$ cat config.mk
export PLATFORM = ihp-sg13g2
export DESIGN_NAME = crc_sync_fifo
export DESIGN_NICKNAME = d
export VERILOG_FILES = /design/src/rtl/crc_sync_fifo.sv
export SDC_FILE = /design/constraint.sdc
export NUM_CORES = 1
export LEC_CHECK = 0
export BUFFER_PORTS_ARGS = -buffer_cell sg13g2_buf_2
export CELL_PAD_IN_SITES_DETAIL_PLACEMENT = 1
export CELL_PAD_IN_SITES_GLOBAL_PLACEMENT = 2
export CORE_UTILIZATION = 47
export DETAILED_ROUTE_END_ITERATION = 6
export PLACE_DENSITY_LB_ADDON = 0.1
export REMOVE_ABC_BUFFERS = 1
export SLEW_MARGIN = 20
export SYNTH_ARGS = -nofsm -noshare
export SYNTH_HDL_FRONTEND = slang
export SYNTH_SLANG_ARGS = --single-unit
$ cat constraint.sdc
create_clock -name clock -period 1.4 [get_ports clock]
set_clock_uncertainty 0.05 [all_clocks]
set_input_delay 0.21 -clock clock [delete_from_list [all_inputs] [get_ports clock]]
set_output_delay 0.21 -clock clock [all_outputs]
set_load 0.02 [all_outputs]
$ cat src/rtl/crc_sync_fifo.sv
// crc_sync_fifo: parametrised synchronous FIFO with fill count, thresholds, show-ahead and sticky error flags
module crc_sync_fifo #(
    parameter int WIDTH     = 8,
    parameter int DEPTH     = 16,
    parameter int AW        = 4,
    parameter int SHOWAHEAD = 0,
    parameter int AF_LEVEL  = 14,
    parameter int AE_LEVEL  = 2
) (
    input  logic             clock,
    input  logic             sclr,
    input  logic [WIDTH-1:0] data,
    input  logic             wrreq,
    input  logic             rdreq,
    output logic [WIDTH-1:0] q,
    output logic             empty,
    output logic             full,
    output logic             almost_empty,
    output logic             almost_full,
    output logic [AW:0]      usedw,
    output logic             overflow,
    output logic             underflow
);
    logic [WIDTH-1:0] mem_q [DEPTH];
    logic [AW-1:0]    wr_ptr_q, wr_ptr_d, rd_ptr_q, rd_ptr_d;
    logic [AW:0]      cnt_q, cnt_d;
    logic             ovf_q, ovf_d, udf_q, udf_d;
    logic [WIDTH-1:0] q_q, q_d;
    logic             wr_en, rd_en;
    always_comb begin
        empty        = cnt_q == '0;
        full         = cnt_q == (AW+1)'(DEPTH);
        almost_empty = cnt_q <= (AW+1)'(AE_LEVEL);
        almost_full  = cnt_q >= (AW+1)'(AF_LEVEL);
        wr_en        = wrreq && !full;
        rd_en        = rdreq && !empty;
        wr_ptr_d     = sclr ? '0 : wr_ptr_q + AW'(wr_en);
        rd_ptr_d     = sclr ? '0 : rd_ptr_q + AW'(rd_en);
        cnt_d        = sclr ? '0 : cnt_q + (AW+1)'(wr_en) - (AW+1)'(rd_en);
        ovf_d        = !sclr && (ovf_q || (wrreq && full));
        udf_d        = !sclr && (udf_q || (rdreq && empty));
        q_d          = sclr ? '0 : rd_en ? mem_q[rd_ptr_q] : q_q;
        usedw        = cnt_q;
        overflow     = ovf_q;
        underflow    = udf_q;
        q            = SHOWAHEAD != 0 ? (empty ? '0 : mem_q[rd_ptr_q]) : q_q;
    end
    always_ff @(posedge clock) begin
        if (wr_en && !sclr) mem_q[wr_ptr_q] <= data;
    end
    always_ff @(posedge clock) begin
        if (sclr) begin
            wr_ptr_q <= '0;
            rd_ptr_q <= '0;
            cnt_q    <= '0;
            ovf_q    <= 1'b0;
            udf_q    <= 1'b0;
            q_q      <= '0;
        end else begin
            wr_ptr_q <= wr_ptr_d;
            rd_ptr_q <= rd_ptr_d;
            cnt_q    <= cnt_d;
            ovf_q    <= ovf_d;
            udf_q    <= udf_d;
            q_q      <= q_d;
        end
    end
endmodule

==> results of run 1 <==
==> Yosys cell counts (all sizes together) <==
| master | count |
|---|---|
| o21ai | 3 |
| nand4 | 1 |
| nor2b | 4 |
| mux2 | 130 |
| nor3 | 6 |
| nor2 | 20 |
| dfrbpq | 151 |
| nand3 | 8 |
| tiehi | 1 |
| xor2 | 6 |
| mux4 | 40 |
| and4 | 2 |
| a21oi | 16 |
| or3 | 1 |
| nor4 | 2 |
| nand2 | 23 |
| xnor2 | 3 |
| inv | 6 |
| and2 | 3 |
| buf | 55 |
| a22oi | 3 |
| nand2b | 16 |
==> metal layers <==
metal   up-vias  part of all wire [%]  track usage [%]
Metal5        -                     0                0
Metal4        0                  0.30                0
Metal3       21                    43            12.86
Metal2     2068                    56            20.66
Metal1     2311                     -                -
==> logic make-up after synthesis <==
group,Yosys count
AO/OA/AOI/OAI,22
XOR/XNOR,9
buffers and inverters,61
flip-flops,151
multiplexers,170
other,1
AND/OR/NAND/NOR,86
==> per-stage QoR <==
step,instance area (um^2),power (uW),util (%),hold slack (ps)
after floorplan,13490,7002,-,212.7
after global placement,14490,7254,53.83,223.5
after detailed placement,14490,7281,53.83,231.3
after CTS,16100,12200,59.81,0.2901
after global routing,16160,12490,60.05,2.805
final,16160,12140,60.05,14.24
==> power by group <==
group / internal [uW] / switching (uW)
combinational: 458 / 354
sequential: 6310 / 126
clock: 3400 / 1490
==> timing repair <==
item	in CTS	in global routing
setup buffers	0	3
pin swaps	0	1
endpoints found under the setup margin	1	27
hold buffers	3	1
hold endpoints to repair	4	1
resized for setup	1	6
==> state kept, by name, indices dropped and copies added (netlist names) <==
| name | count |
|---|---|
| rd_ptr_q | 4 |
| mem_q | 128 |
| usedw | 5 |
| overflow | 1 |
| q | 8 |
| underflow | 1 |
| wr_ptr_q | 4 |
==> layout make-up <==
cell class	count	area, um^2	area share [%]
tie cells	151	1096	6.780
inverters	6	34.47	0.2133
multi-input cells	287	4973	30.77
clock inverters	9	48.99	0.3031
clock buffers	49	1504	9.306
flip-flops and latches	151	7399	45.78
repair buffers	109	1107	6.848
==> worst paths after layout <==
kind,cells past startpoint,to,slack [ps]
worst min register to register,2,underflow,230
worst min-delay path,3,usedw[1],10
worst max register to register,7,mem_q[7][1],100
worst max-delay path,4,almost_empty,60
==> worst reg2reg max path, stage delays in order, from the launching register on <==
cell and delay (ps):
dfrbpq_1 200, nor2_1 50, nand3_1 60, buf_4 110
and4_1 250, nand3_1 150, buf_1 160, mux2_1 150
==> results.md, run 1 <==
- Worst skew pair latency: 370 ps
- Initial antenna violation count: 0
- Cells after DPL: 697
- Max-fanout violation count: 1
- Crit end category: output port
- Power Density: 750.9 nW/um^2
- DP Worst Slack: 41.82 ps
- Top cell type's share of synthesized area: 57.03%
- Slew margin rel.: 85.55%
- Die span in y: 201.1 um
- Tmin final: about 1300 ps
- Metal2 wire length: 13,510 um
- Initial DRC count: between 150 and 200
- CP max stage delay: 190 ps
- Sequential share of the synthesized area: between 50% and 60%
- Die Footprint: roughly 40,000 um^2
- Largest family of logic cells by synthesized area: multiplexers
- Core area: ~27,000 um^2
- Critical path data arrival time: 1080 ps
- Critical path buffers and inverters: 3
- Setup TNS: 0 ps
- Via density per instance: 5.774
- CTS tree: done
- Mapped cell area: 12,970 um^2
- Share of layout cells above drive strength 1: 15.22%
- Clock Tree Root: buf_8
- Critical Path Most Common Cell: buf_1
- Violated checks: fanout limit
- Effective utilization at floorplan: 48.19%
- CP delay by family, top: buffers and inverters
- Clock tree sinks: 151
- H-tree levels: 5
- Slew Limit Fails: 0
- XOR/XNOR share of the synthesized area: 1.007%
- WL final: around 24,000 um
- Final std cells w/o fill: 762
- Min-Delay Path Class: input port to flop
- Leading cell types in the layout, fill and taps excluded: 151 x tiehi, 150 x dfrbpq_1, 130 x mux2_1
- CP max FO: 8
- Final setup viols: 0
- Via Count: 4,400
- DR pass1 iterations: 4
- Gr usage total: 8.185%
- Ports: 31
- CP max stage cell: buf_1
- Crit path cell chain: buf_1 -> buf_1 -> a21oi_1 -> buf_2
- Crit. Startpoint: usedw[1]
- Mux share of post-synthesis cell area: between 20% and 30%
- RR Startpoint: usedw[3]
- Pin count of the biggest net entering global routing: 17
- Max cap viols: 0
- Worst Slack Setup Final: 60.23 ps
- Remaining global-route overflow: 0
- Area contributors post-synth: dfrbpq_1 57%, mux2_1 18%, mux4_1 12%
- Endpoints failing hold: 0
- Worst VDD drop: approximately 17 mV
- Netlist cell types: 27
- Gate Count Post-Synth: 500
- Nets@finish: 767
- Commonest non-fill, non-tap cell in the layout: tiehi
- Outcome: complete, but fails checks
- Peak Freq: between 700 and 800 MHz
- Post-DP HPWL: 17,290 um
- Simple-gate share of the synthesized area: a little under 6%
- Vias in the first global route: 4,977
- CP Class: flop to output port
- Compound-Gate Fraction of Synth Area: 1.580%
- Num CTS Buffers: between 40 and 50
- Well Taps: 0
- Cell row count: 43
- Required time of the worst setup path: about 1100 ps
- I/O Buffers: 30
- # diodes: 0
- Detailed-route DRC error count: 0
- Max Root-Sink Buffers: 3
- Syn_area_per_cell: approximately 26 um^2
- Die width: about 200 um
- Startpoint Class: flop
- Leak: 0.7142 uW
- Final GP Congestion: 0.4523
- Area delta synth->final: 24.61%
- Final worst path period share: 95.70%
- Worst Tran Pin Value: 362.3 ps
- Number of synthesized register bits: 151
- Hold Path Origin: rdreq
- Fillers: 1,561
- Per-cell routed wire length: 31.39 um
- Synth Warn #: 1
- First-pass GRT wire length: 36,490 um
- Metal4 WL: 72 um
- Clk slew on worst S/H paths: 20 ps
- Final ANT Viol Nets: 0
- Routed length on Metal3: ~10,000 um
- Yosys top cell by area: dfrbpq_1
(Power assumes the default switching activity.)
==> inputs of run 2 (changes only) <==
--- a/config.mk
+++ b/config.mk
@@ -9,5 +9,5 @@
 export CELL_PAD_IN_SITES_DETAIL_PLACEMENT = 1
 export CELL_PAD_IN_SITES_GLOBAL_PLACEMENT = 2
-export CORE_UTILIZATION = 47
+export CORE_UTILIZATION = 39
 export DETAILED_ROUTE_END_ITERATION = 6
 export PLACE_DENSITY_LB_ADDON = 0.1
--- a/constraint.sdc
+++ b/constraint.sdc
@@ -3,3 +3,3 @@
 set_input_delay 0.21 -clock clock [delete_from_list [all_inputs] [get_ports clock]]
 set_output_delay 0.21 -clock clock [all_outputs]
-set_load 0.02 [all_outputs]
+set_load 0.005 [all_outputs]
==> run 2 against run 1 <==
  * The run still ends with fanout limit unresolved
  * Via count is 0.77% lower
  * Sequential power about the same
  * Critical path type is now flop to flop
  * Maximum frequency grew 0.83%
  * Register-to-register slack worse by 30 ps
  * Non-clock buffer count up 3
  * Largest power group unchanged
  * Global-route usage fell by 1.1 points
  * Largest cell class unchanged
  * Count of clock-buffer cells in the layout stayed put
  * Clock power about the same
  * Power about the same
  * Flip-flop and latch count is the same
==> results.md, run 2 (synthesized netlist as in run 1, its figures left out) <==
- Outcome: complete, but fails checks (unchanged)
- Violated checks: fanout limit (unchanged)
- Worst reg2reg path endpoint: mem_q[9][6] (was mem_q[7][1])
- CP max stage cell: nor4_2 (was buf_1)
- Via Count: 4,366 (was 4,400)
- CTS tree: done (unchanged)
- Critical path buffers and inverters: 4 (was 3)
- Routed length on Metal3: 11,120 um (was 10,330 um)
- CP delay by family, top: simple AND/OR/NAND/NOR gates (was buffers and inverters)
- Per-cell routed wire length: 32.07 um (was 31.39 um)
- Tmin final: 1329 ps (was 1340 ps)
- Effective utilization at floorplan: 40.13% (was 48.19%)
- H-tree levels: 5 (unchanged)
- Die span in y: 217.4 um (was 201.1 um)
- Fin area: 16,300 um^2 (was 16,160 um^2)
- Crit path cell chain: nor2_2 -> nand3_1 -> buf_4 -> inv_2 -> nor4_2 -> buf_1 -> nand2_2 -> buf_8 -> mux2_1 (was buf_1 -> buf_1 -> a21oi_1 -> buf_2)
- Worst Slack Setup Final: 71.22 ps (was 60.23 ps)
- Max Root-Sink Buffers: 3 (unchanged)
- Final Util: 50.44% (was 60.05%)
- Worst skew pair latency: 370 ps (about the same)
- Max-fanout violation count: 1 (unchanged)
- Gr usage total: 7.063% (was 8.185%)
- Leading cell types in the layout, fill and taps excluded: 151 x tiehi, 150 x dfrbpq_1, 130 x mux2_1 (unchanged)
- Power Density: 744.1 nW/um^2 (was 750.9 nW/um^2)
- DP Worst Slack: -40.67 ps (was 41.82 ps)
- Metal2 wire length: 13,060 um (was 13,510 um)
- Number of flip-flops in the largest register: 128 (unchanged)
- Max cap viols: 0 (unchanged)
- Top reg by flops: mem_q (unchanged)
- Clk slew on worst S/H paths: 30 ps (was 20 ps)
- Final ANT Viol Nets: 0 (unchanged)
- Metal4 WL: 347 um (was 72 um)
- Initial antenna violation count: 0 (unchanged)
- CP Class: flop to flop (was flop to output port)
- WHS Path Cells: 2 (was 3)
- Clock Tree Root: buf_8 (unchanged)
- Well Taps: 0 (unchanged)
- # diodes: 0 (unchanged)
- DR pass1 iterations: 4 (unchanged)
- Final setup viols: 0 (unchanged)
- Ports: 31 (unchanged)
- Vias in the first global route: 4,905 (was 4,977)
- FF-to-FF path depth: 9 (was 7)
- Worst Tran Pin Value: 314.5 ps (was 362.3 ps)
- Peak Freq: 752.6 MHz (was 746.4 MHz)
- Clock tree sinks: 151 (unchanged)
- Detailed-route DRC error count: 0 (unchanged)
- CP max stage delay: 230 ps (was 190 ps)
- Crit end category: flop (was output port)
- Die Footprint: 47,250 um^2 (was 40,450 um^2)
- Cell row count: 47 (was 43)
- DP Area: 14,560 um^2 (was 14,490 um^2)
- WL final: 24,530 um (was 23,920 um)
- Required time of the worst setup path: 1600 ps (was 1140 ps)
- Die width: 217.4 um (was 201.1 um)
- RR Startpoint: usedw[1] (was usedw[3])
- Hold Path Origin: data[2] (was rdreq)
- Min-Delay Path Class: input port to flop (unchanged)
- Via density per instance: 5.707 (was 5.774)
- Startpoint Class: flop (unchanged)
- Initial DRC count: 126 (was 156)
- Commonest non-fill, non-tap cell in the layout: tiehi (unchanged)
- Area delta synth->final: 25.68% (was 24.61%)
- Final GP Congestion: 0.4589 (was 0.4523)
- Slew margin rel.: 87.46% (was 85.55%)
- Core area: 32,320 um^2 (was 26,920 um^2)
- Post-DP HPWL: 17,140 um (was 17,290 um)
- First-pass GRT wire length: 36,830 um (was 36,490 um)
- Slew Limit Fails: 0 (unchanged)
- I/O Buffers: 30 (unchanged)
- Endpoints failing hold: 0 (unchanged)
- Worst Hold Path EP: mem_q[10][2] (was usedw[1])
- Num CTS Buffers: 49 (unchanged)
- Pin count of the biggest net entering global routing: 17 (unchanged)
- R2R setup slack: 70 ps (was 100 ps)
- Fillers: 1,953 (was 1,561)
- Remaining global-route overflow: 0 (unchanged)
- Final worst path period share: 94.91% (was 95.70%)
- CP max FO: 5 (was 8)
- Leak: 1.059 uW (was 0.7142 uW)
- Nets@finish: 770 (was 767)
- Worst VDD drop: 7.065 mV (was 17.11 mV)
- Critical path data arrival time: 1530 ps (was 1080 ps)
- Share of layout cells above drive strength 1: 16.21% (was 15.22%)
[run 2: what timing repair did]
item | 4_1_cts | 5_1_grt
endpoints found under the setup margin | 4 | 26
endpoints found under the hold margin | 8 | 0
pin swaps | 0 | 4
setup buffers | 0 | 6
gates resized for setup | 2 | 12
hold buffers | 5 | 0
[run 2: final cells by class]
cell class / count / area, um^2 / area share (%)
repair buffers: 112 / 1237 / 7.590
clock buffers: 49 / 1504 / 9.226
inverters: 6 / 34.47 / 0.2115
clock inverters: 9 / 48.99 / 0.3005
multi-input cells: 287 / 4982 / 30.56
tie cells: 151 / 1096 / 6.722
flip-flops and latches: 151 / 7399 / 45.39
[run 2: how the worst max path moves through the flow]
stage / cells past startpoint / startpoint / slack (ps) / endpoint
after CTS: 4 / usedw[4] / 20 / almost_empty
final: 9 / usedw[1] / 70 / mem_q[9][6]
after global routing: 9 / usedw[1] / -30 / mem_q[9][0]
after detailed placement: 7 / usedw[2] / -40 / q[1]
after floorplan: 4 / rd_ptr_q[3] / -360 / q[0]
after global placement: 7 / usedw[2] / -10 / q[6]
[run 2: through the flow]
step	hold slack, ps	setup TNS [ps]	power (uW)	std cells
after floorplan	212.7	-2637	6980	595
after global placement	229.5	-34.03	7242	696
after detailed placement	234.9	-129.1	7262	696
after CTS	6.465	0	12210	759
after global routing	6.083	-264.4	12520	765
final	18.42	0	12130	765
[run 2: metal layers]
| metal | share of wire [%] | vias up | GRT usage (%) |
|---|---|---|---|
| Metal1 | - | 2327 | - |
| Metal5 | 0 | - | 0 |
| Metal2 | 53 | 2000 | 17.01 |
| Metal4 | 1.4 | 0 | 0.2605 |
| Metal3 | 45 | 39 | 11.57 |
[run 2: power breakdown]
part           total (uW)  switching, uW  internal (uW)
Combinational         793            324            469
Sequential           6430            124           6310
Clock                4910           1500           3400
[run 2: worst reg2reg max path: cells and delay by family, from the launching register on]
family,cells,stage delay [ps]
buffers and inverters,4,400
flip-flops,1,190
multiplexers,1,140
AND/OR/NAND/NOR,4,420
==> inputs of run 3 (changes only) <==
- CTS_CLUSTER_SIZE: default -> 6
- MAX_ROUTING_LAYER: default -> Metal4
==> run 3 against run 2 <==
  * The flow still finishes with violations (fanout limit)
  * Combinational power decreased by 0.8%
  * Highest routed layer unchanged
  * Maximum frequency decreased by 2.7%
  * Power about the same
==> results.md, run 3 (synthesized netlist as in run 1, its figures left out) <==
- CP max FO: 5 (unchanged)
- Required time of the worst setup path: 1600 ps (about the same)
- Tmin final: 1365 ps (was 1329 ps)
- Per-cell routed wire length: 32.18 um (was 32.07 um)
- CP Class: flop to flop (unchanged)
- Final Util: 50.29% (was 50.44%)
- Hold Path Origin: data[2] (unchanged)
- DP Area: 14,560 um^2 (unchanged)
- Violated checks: fanout limit (unchanged)
- Leak: 1.061 uW (was 1.059 uW)
- Slew margin rel.: 87.56% (was 87.46%)
- DP Worst Slack: -40.67 ps (unchanged)
- Number of flip-flops in the largest register: 128 (unchanged)
- # diodes: 0 (unchanged)
- Via Count: 4,338 (was 4,366)
- Max-fanout violation count: 1 (unchanged)
- Gr usage total: 9.783% (was 7.063%)
- Initial DRC count: 137 (was 126)
- Pin count of the biggest net entering global routing: 17 (unchanged)
- Initial antenna violation count: 0 (unchanged)
- Leading cell types in the layout, fill and taps excluded: 151 x dfrbpq_1, 151 x tiehi, 130 x mux2_1 (was 151 x tiehi, 150 x dfrbpq_1, 130 x mux2_1)
- Die span in y: 217.4 um (unchanged)
- Hold slack: 19.79 ps (was 18.42 ps)
- Slew Limit Fails: 0 (unchanged)
- Worst Slack Setup Final: 35.05 ps (was 71.22 ps)
- Register Area: 7397 um^2 (was 7399 um^2)
- WHS Path Cells: 2 (unchanged)
- RR Startpoint: usedw[1] (unchanged)
- Startpoint Class: flop (unchanged)
- Worst Hold Path EP: mem_q[10][2] (unchanged)
- Critical path data arrival time: 1570 ps (was 1530 ps)
- Outcome: complete, but fails checks (unchanged)
- Max Root-Sink Buffers: 3 (unchanged)
- Die Footprint: 47,250 um^2 (unchanged)
- Max cap viols: 0 (unchanged)
- I/O Buffers: 30 (unchanged)
- Fillers: 1,957 (was 1,953)
- Post-DP HPWL: 17,140 um (unchanged)
- Worst skew pair latency: 370 ps (about the same)
- Power Density: 746.2 nW/um^2 (was 744.1 nW/um^2)
- Cell row count: 47 (unchanged)
- RSZ-0062 raised after global routing: yes
- Final std cells w/o fill: 761 (was 765)
- First-pass GRT wire length: 36,820 um (was 36,830 um)
- Core area: 32,320 um^2 (unchanged)
- Endpoints failing hold: 0 (unchanged)
- Share of layout cells above drive strength 1: 15.90% (was 16.21%)
- Area delta synth->final: 25.30% (was 25.68%)
- CTS tree: done (unchanged)
- Nets@finish: 766 (was 770)
- R2R setup slack: 40 ps (was 70 ps)
- Final worst path period share: 97.50% (was 94.91%)
- Top reg by flops: mem_q (unchanged)
- Cells after DPL: 696 (unchanged)
- H-tree levels: 5 (unchanged)
- WL final: 24,490 um (was 24,530 um)
- Final GP Congestion: 0.5635 (was 0.4589)
- Die width: 217.4 um (unchanged)
- Worst reg2reg path endpoint: mem_q[9][6] (unchanged)
- Clk slew on worst S/H paths: 30 ps (about the same)
- Num CTS Buffers: 49 (unchanged)
- Via density per instance: 5.700 (was 5.707)
- Fin area: 16,250 um^2 (was 16,300 um^2)
- Effective utilization at floorplan: 40.13% (unchanged)
- Min-Delay Path Class: input port to flop (unchanged)
- Detailed-route DRC error count: 0 (unchanged)
- Worst Tran Pin Value: 312.0 ps (was 314.5 ps)
- Remaining global-route overflow: 0 (unchanged)
- Area taken by multi-input logic gates: 4979 um^2 (was 4982 um^2)
- DR pass1 iterations: 4 (unchanged)
- Final setup viols: 0 (unchanged)
- Well Taps: 0 (unchanged)
- Worst VDD drop: 7.028 mV (was 7.065 mV)
- Crit end category: flop (unchanged)
- Clock tree sinks: 151 (unchanged)
- Clock Tree Root: buf_8 (unchanged)
- FF-to-FF path depth: 9 (unchanged)
- Vias in the first global route: 4,941 (was 4,905)
- Ports: 31 (unchanged)
- Final ANT Viol Nets: 0 (unchanged)
- Peak Freq: 732.6 MHz (was 752.6 MHz)
-- run 3: layout make-up --
cell class	count	share of cell area, %
Inverter	6	0.2121
Timing Repair Buffer	108	7.345
Clock inverter	9	0.3014
Sequential cell	151	45.51
Tie cell	151	6.743
Clock buffer	49	9.254
Multi-Input combinational cell	287	30.63
-- run 3: how the worst max path moves through the flow --
| stage | startpoint | slack [ps] | endpoint | cells past startpoint |
|---|---|---|---|---|
| floorplan | rd_ptr_q[3] | -360 | q[0] | 4 |
| global placement | usedw[2] | -10 | q[6] | 7 |
| detailed placement | usedw[2] | -40 | q[1] | 7 |
| CTS | usedw[4] | 20 | almost_empty | 4 |
| global route | usedw[1] | -70 | mem_q[9][0] | 9 |
| finish | usedw[1] | 40 | mem_q[9][6] | 9 |
-- run 3: routing by layer --
layer	up-vias	global-route usage, %	wire length, um
Metal5	-	-	0
Metal4	0	0.2605	350
Metal3	39	11.57	11090
Metal2	1983	16.99	13050
Metal1	2316	-	-
-- run 3: through the flow --
| stage | setup TNS [ps] | power (uW) |
|---|---|---|
| after floorplan | -2637 | 6980 |
| after global placement | -34.03 | 7242 |
| after detailed placement | -129.1 | 7262 |
| after CTS | 0 | 12210 |
| after global routing | -863.6 | 12510 |
| final | 0 | 12130 |
-- run 3: worst max-delay path, cell delays in order, from the launching register on --
cell,delay (ps)
dfrbpq_1,190
nor2_2,70
nand3_1,60
buf_4,100
inv_2,50
nor4_2,220
buf_1,120
nand2_1,90
buf_4,140
mux2_1,150
-- run 3: timing repair --
action | CTS | global route
setup buffers | 0 | 2
pin swaps | 0 | 3
endpoints found under the hold margin | 8 | 0
setup endpoints to repair | 4 | 22
resized for setup | 2 | 8
hold buffers | 5 | 0
-- run 3: where the power goes --
part | switching, uW | internal, uW
Combinational | 322 | 465
Sequential | 125 | 6300
Clock | 1510 | 3410
Total | 1950 | 10200
